`src/rtl/pdp8_pkg.sv`:
```
// Shared PDP-8 memory-bus types: word type, arbiter state encoding and
// small arithmetic helpers used by the bus arbiter.
package pdp8_pkg;

  localparam int WORD_W = 12;

  typedef logic [WORD_W-1:0] word_t;

  typedef enum logic [1:0] {
    IDLE  = 2'd0,
    ISSUE = 2'd1,
    WAIT  = 2'd2,
    DONE  = 2'd3
  } arb_state_t;

  localparam word_t WORD_ZERO = 12'o0000;

  function automatic logic [3:0] sat_inc4(input logic [3:0] value);
    if (value == 4'd15) begin
      sat_inc4 = 4'd15;
    end else begin
      sat_inc4 = value + 4'd1;
    end
  endfunction

endpackage

```
`src/rtl/mem_arbiter.sv`:
```
// Shares the PDP-8 memory bus between the CPU and the data-break channel:
// fixed data-break priority, bounded data-break bursts, memory timeout.
module mem_arbiter
  import pdp8_pkg::*;
#(
  parameter int unsigned MAX_DB_BURST = 4,
  parameter int unsigned TIMEOUT      = 255
) (
  input  logic  clk,
  input  logic  nrst,
  input  word_t cpu_address,
  input  word_t cpu_write_data,
  input  logic  cpu_write_enable,
  input  logic  cpu_mem_load,
  output word_t cpu_read_data,
  output logic  cpu_mem_ready,
  input  word_t db_address,
  input  word_t db_write_data,
  input  logic  db_write_enable,
  input  logic  db_mem_load,
  output word_t db_read_data,
  output logic  db_mem_ready,
  output word_t address,
  output word_t write_data,
  output logic  write_enable,
  output logic  mem_load,
  input  word_t read_data,
  input  logic  mem_ready,
  output logic  busy,
  output logic  grant_db,
  output logic  timeout_err
);

  localparam logic [3:0] BURST_LIM = 4'(MAX_DB_BURST);
  localparam logic [8:0] TMO_LIM   = 9'(TIMEOUT);

  arb_state_t state_r;
  arb_state_t state_s;
  logic [3:0] burst_r;
  logic [7:0] tcnt_r;

  logic pick_db_s;
  logic grant_s;
  logic tmo_s;
  logic finish_s;
  logic mem_load_s;
  logic busy_s;
  logic cpu_rdy_s;
  logic db_rdy_s;
  logic tmo_err_s;

  assign grant_s = (state_r == IDLE) && (cpu_mem_load || db_mem_load);
  assign tmo_s   = (({1'b0, tcnt_r} + 9'd1) == TMO_LIM);

  // Winner selection: data break first, unless it has starved a waiting CPU long enough
  always_comb begin
    pick_db_s = 1'b0;
    if (db_mem_load && cpu_mem_load) begin
      pick_db_s = (burst_r != BURST_LIM);
    end else begin
      pick_db_s = db_mem_load;
    end
  end

  // FSM state register
  always_ff @(posedge clk or negedge nrst) begin
    if (!nrst) begin
      state_r <= IDLE;
    end else begin
      state_r <= state_s;
    end
  end

  // FSM next-state logic
  always_comb begin
    state_s = state_r;
    case (state_r)
      IDLE: begin
        if (cpu_mem_load || db_mem_load) begin
          state_s = ISSUE;
        end else begin
          state_s = IDLE;
        end
      end
      ISSUE: state_s = WAIT;
      WAIT: begin
        if (mem_ready || tmo_s) begin
          state_s = DONE;
        end else begin
          state_s = WAIT;
        end
      end
      DONE:    state_s = IDLE;
      default: state_s = IDLE;
    endcase
  end

  // FSM outputs: next values of the registered handshake and status lines
  always_comb begin
    finish_s   = (state_r == WAIT) && (mem_ready || tmo_s);
    mem_load_s = (state_s == ISSUE);
    busy_s     = (state_s != IDLE);
    cpu_rdy_s  = finish_s && !grant_db;
    db_rdy_s   = finish_s && grant_db;
    tmo_err_s  = finish_s && !mem_ready;
  end

  // Registered outputs, memory-side request, burst counter and timeout counter
  always_ff @(posedge clk or negedge nrst) begin
    if (!nrst) begin
      mem_load      <= 1'b0;
      busy          <= 1'b0;
      cpu_mem_ready <= 1'b0;
      db_mem_ready  <= 1'b0;
      timeout_err   <= 1'b0;
      grant_db      <= 1'b0;
      address       <= WORD_ZERO;
      write_data    <= WORD_ZERO;
      write_enable  <= 1'b0;
      cpu_read_data <= WORD_ZERO;
      db_read_data  <= WORD_ZERO;
      burst_r       <= 4'd0;
      tcnt_r        <= 8'd0;
    end else begin
      mem_load      <= mem_load_s;
      busy          <= busy_s;
      cpu_mem_ready <= cpu_rdy_s;
      db_mem_ready  <= db_rdy_s;
      timeout_err   <= tmo_err_s;

      if (grant_s) begin
        grant_db <= pick_db_s;
        if (pick_db_s) begin
          address      <= db_address;
          write_data   <= db_write_data;
          write_enable <= db_write_enable;
          burst_r      <= cpu_mem_load ? sat_inc4(burst_r) : 4'd0;
        end else begin
          address      <= cpu_address;
          write_data   <= cpu_write_data;
          write_enable <= cpu_write_enable;
          burst_r      <= 4'd0;
        end
      end

      if (state_r == ISSUE) begin
        tcnt_r <= 8'd0;
      end else if (state_r == WAIT) begin
        tcnt_r <= tcnt_r + 8'd1;
      end

      // An aborted transaction returns zero rather than whatever is on the bus
      if (finish_s) begin
        if (grant_db) begin
          db_read_data <= mem_ready ? read_data : WORD_ZERO;
        end else begin
          cpu_read_data <= mem_ready ? read_data : WORD_ZERO;
        end
      end
    end
  end

endmodule

```
`config.mk`:
```
export PLATFORM = asap7
export DESIGN_NAME = mem_arbiter
export DESIGN_NICKNAME = d
export VERILOG_FILES = /design/src/rtl/pdp8_pkg.sv /design/src/rtl/mem_arbiter.sv
export SDC_FILE = /design/constraint.sdc
export NUM_CORES = 1
export LEC_CHECK = 0
export BUFFER_PORTS_ARGS = -buffer_cell BUFx4_ASAP7_75t_R
export CORE_UTILIZATION = 45
export CORNER = BC
export CTS_BUF_LIST = BUFx2_ASAP7_75t_R BUFx4_ASAP7_75t_R BUFx8_ASAP7_75t_R
export CTS_CLUSTER_DIAMETER = 10
export CTS_CLUSTER_SIZE = 8
export DETAILED_ROUTE_END_ITERATION = 16
export HOLD_SLACK_MARGIN = 6.0
export PLACE_DENSITY = 0.77
export RECOVER_POWER = 50
export SYNTH_ARGS = -nofsm -noshare
export SYNTH_HDL_FRONTEND = slang
export SYNTH_SLANG_ARGS = --single-unit
```
`constraint.sdc`:
```
# times in ps, capacitances in fF
create_clock -name clk -period 190 [get_ports clk]
set_input_delay 9.5 -clock clk [delete_from_list [all_inputs] [get_ports clk]]
set_output_delay 9.5 -clock clk [all_outputs]
set_load 10 [all_outputs]
```
==> impl_metrics.py <==
metrics = {
    "layout": {
        "layout_commonest_cell": "BUFx4",
        "final_area_um2": 86.2,
        "multi_input_area_um2": 26.1,
        "num-fill-cells": 596,
        "seqCellArea_um2": 26.2,
        "layout_common_cells": "130 x BUFx4, 103 x BUFx2, 94 x INVx1",
        "nets": 792,
        "n_antenna_cell": 0,
        "drive_gt1_share_pct": 40.0,
        "final_cells": 814,
        "area_delta_synth_final_pct": 45.2,
    },
    "logic_synthesis": {
        "syn_inst": 425,
        "syn_area_um2": 59.4,
        "ys_async_sr_fraction_pct": 100,
        "synth.avg_cell_area_um2": 0.140,
        "ys_ff_latch": 69,
        "netlist-cell-type-count": 36,
        "yosysSeqAreaShare_pct": 44.1,
        "yosysWarnings": 1,
        "ys.flop_type": "DFFASRHQNx1",
    },
    "pwr": {
        "p_int_w": 0.00178,
        "power_frac_seq_pct": 28.4,
        "vdd_drop_max_v": 0.0114,
        "switchingPower_w": 0.00181,
        "powerDensity_nw_per_um2": 41600,
        "p_leak_nw": 46.1,
        "p_sw_share_pct": 50.5,
        "pwr-share-clk_pct": 10.1,
        "p_comb_share_pct": 61.5,
    },
    "drt": {
        "routed-wl-m3_um": 766,
        "drt-initial-drc-count": 128,
        "totalWireLength_mm": 1.46,
        "dr_total_vias": 5224,
        "ant_nets": 0,
        "wl_m2_um": 450,
        "drt-wirelength-per-cell_um": 1.79,
        "viasPerCell": 6.42,
        "dr.pass1.iters": 2,
        "drc": 0,
        "wl_m4_um": 143,
    },
    "sta": {
        "layout_min_cycle_time_ps": 195,
        "max_freq_ghz": 5.14,
        "relSlewSlack_pct": 26.2,
        "setup_violations": 11,
        "setup_tns_ps": -14.3,
        "final.setup.worst_slack_ps": -4.60,
        "tightest_slew_ps": 236,
        "finalHoldViolCount": 0,
        "slew_violations": 0,
        "rsz0062_at_grt": "yes",
        "period_share_pct": 102,
        "clock_skew_ps": 3.58,
    },
    "clocking": {
        "clk_transition_reported_paths_ps": 18,
        "root_buffer": "BUFx4",
        "clk_latency_ps": 47,
        "numCtsBuffers": 9,
        "cts_sinks": 69,
        "clk_path_buf_depth": 2,
        "post_cts.repair.setup_buffers": 0,
        "cts_max_level": 3,
        "cts_tree": "done",
    },
    "floorplanning": {
        "die_h_um": 13.5,
        "core_um2": 130,
        "std_cell_rows": 42,
        "die_w_um": 13.5,
        "start_util_pct": 45.7,
        "die_area_um2": 182,
        "pin_count": 122,
    },
    "worst_setup_path": {
        "worstPathRequired_ps": 227,
        "cp-end-kind": "flip-flop",
        "critPathArrivalTime_ps": 232,
        "cp-start-kind": "flip-flop",
        "critPathMaxFanout": 54,
        "critPathKind": "flip-flop to flip-flop",
    },
    "global_route": {
        "grt_pass1_wl_mm": 2.33,
        "first_global_vias": 4999,
        "grt_start_max_net_pins": 67,
        "grt.total_usage_pct": 9.95,
        "grt_overflow": 0,
    },
    "outcome": {
        "outcome": "finished with violations",
        "violations": "setup timing",
    },
    "placement": {
        "routabilityCongestion": 0.561,
        "dp_slack_ps": 3.50,
        "hpwlAfterDp_um": 975,
        "io_buffer_count": 121,
        "dpl-instance-area_um2": 77.1,
        "dp_cells": 695,
    },
    "min_path": {
        "hold_path.class": "primary input to async pin",
    },
    "job": {
        "maxCapViolCount": 0,
    },
}
==> synth_stat cells (2+ instances only) <==
cell type	n	area, um^2
AND2x2	3	0.262
AND3x1	7	0.612
AND4x1	38	3.88
AO21x1	7	0.612
AO32x1	5	0.583
AOI21x1	3	0.350
AOI221x1	25	5.10
BUFx12f	2	0.525
BUFx2	23	1.68
BUFx3	5	0.437
DFFASRHQNx1	69	26.2
INVx1	94	4.11
INVx2	2	0.117
NAND2x1	30	2.62
NOR2x1	29	2.54
OA21x2	6	0.612
OAI21x1	52	6.07
OR3x1	4	0.350
OR3x4	2	0.262
OR4x2	2	0.233
OR5x1	2	0.233
==> power groups by stage <==
stage	combinational, W	clock [W]	sequential [W]
after CTS	0.00219	0.000366	0.00102
after global routing	0.00228	0.000379	0.00103
final	0.00221	0.000362	0.00102
after global placement	0.00212	0	0.00103
after floorplan	0.00163	0	0.00101
after detailed placement	0.00214	0	0.00103
==> layer usage <==
metal  global-route usage, %  vias up  part of all wire [%]
M1                         -     1955                     -
M2                      20.4     2794                    31
M3                      21.5      363                    52
M4                      2.54      112                   9.8
M5                      4.18        0                   6.8
M6                         0        0                     0
M7                         0        -                     0
==> final timing paths <==
kind	end	from	slack [ps]	cells after the start
setup / recovery	address[6]	state_r[0]	-5	5
hold reg to reg	db_read_data[3]	db_read_data[3]	41	1
max in group asynchronous	db_read_data[9]	nrst	89	5
min in group clk	cpu_read_data[2]	read_data[2]	7	5
setup reg to reg	address[6]	state_r[0]	-5	5
hold / removal	db_read_data[1]	nrst	7	5
==> flip-flops by register name, summed over array words and instances (netlist names) <==
name           flops
mem_load           1
grant_db           1
db_mem_ready       1
tcnt_r             8
write_data        12
burst_r            4
address           12
state_r            2
busy               1
timeout_err        1
write_enable       1
cpu_mem_ready      1
cpu_read_data     12
db_read_data      12
==> layout make-up <==
class	instances	share of cell area, %
sequential	69	30.3
multi-input combinational	227	30.2
timing repair buffer	253	26.4
inverter	96	4.90
tie	69	3.50
tap	84	2.84
clock buffer	10	1.27
clock inverter	6	0.524
==> stage by stage <==
stage	hold slack, ps	power [W]	util, %
6_report	7.00	0.00359	66.4
5_1_grt	6.13	0.00369	66.4
4_1_cts	6.02	0.00358	66.3
3_5_place_dp	34.1	0.00317	59.4
3_3_place_gp	33.9	0.00315	59.4
2_1_floorplan	-7.40	0.00265	-
==> critical path: stages, from the launching register on <==
cell and delay, ps:
DFFASRHQNx1 53, INVx2 8, OR3x2 28, BUFx6f 20
NOR2x1 21, AOI221x1 17
==> timing repair <==
item | in CTS | in global routing
gates resized for setup | 0 | 1
setup endpoints to repair | 0 | 24
endpoints found under the hold margin | 122 | 2
hold buffers | 101 | 2
==> cell families after synthesis <==
logic type | share of synthesized area (%)
other cells | 0.0737
compound gates | 23.4
simple gates | 19.9
flops | 44.1
xor+xnor | 0.565
buf+inv | 12.0
Power figures use the tool's default switching activity.
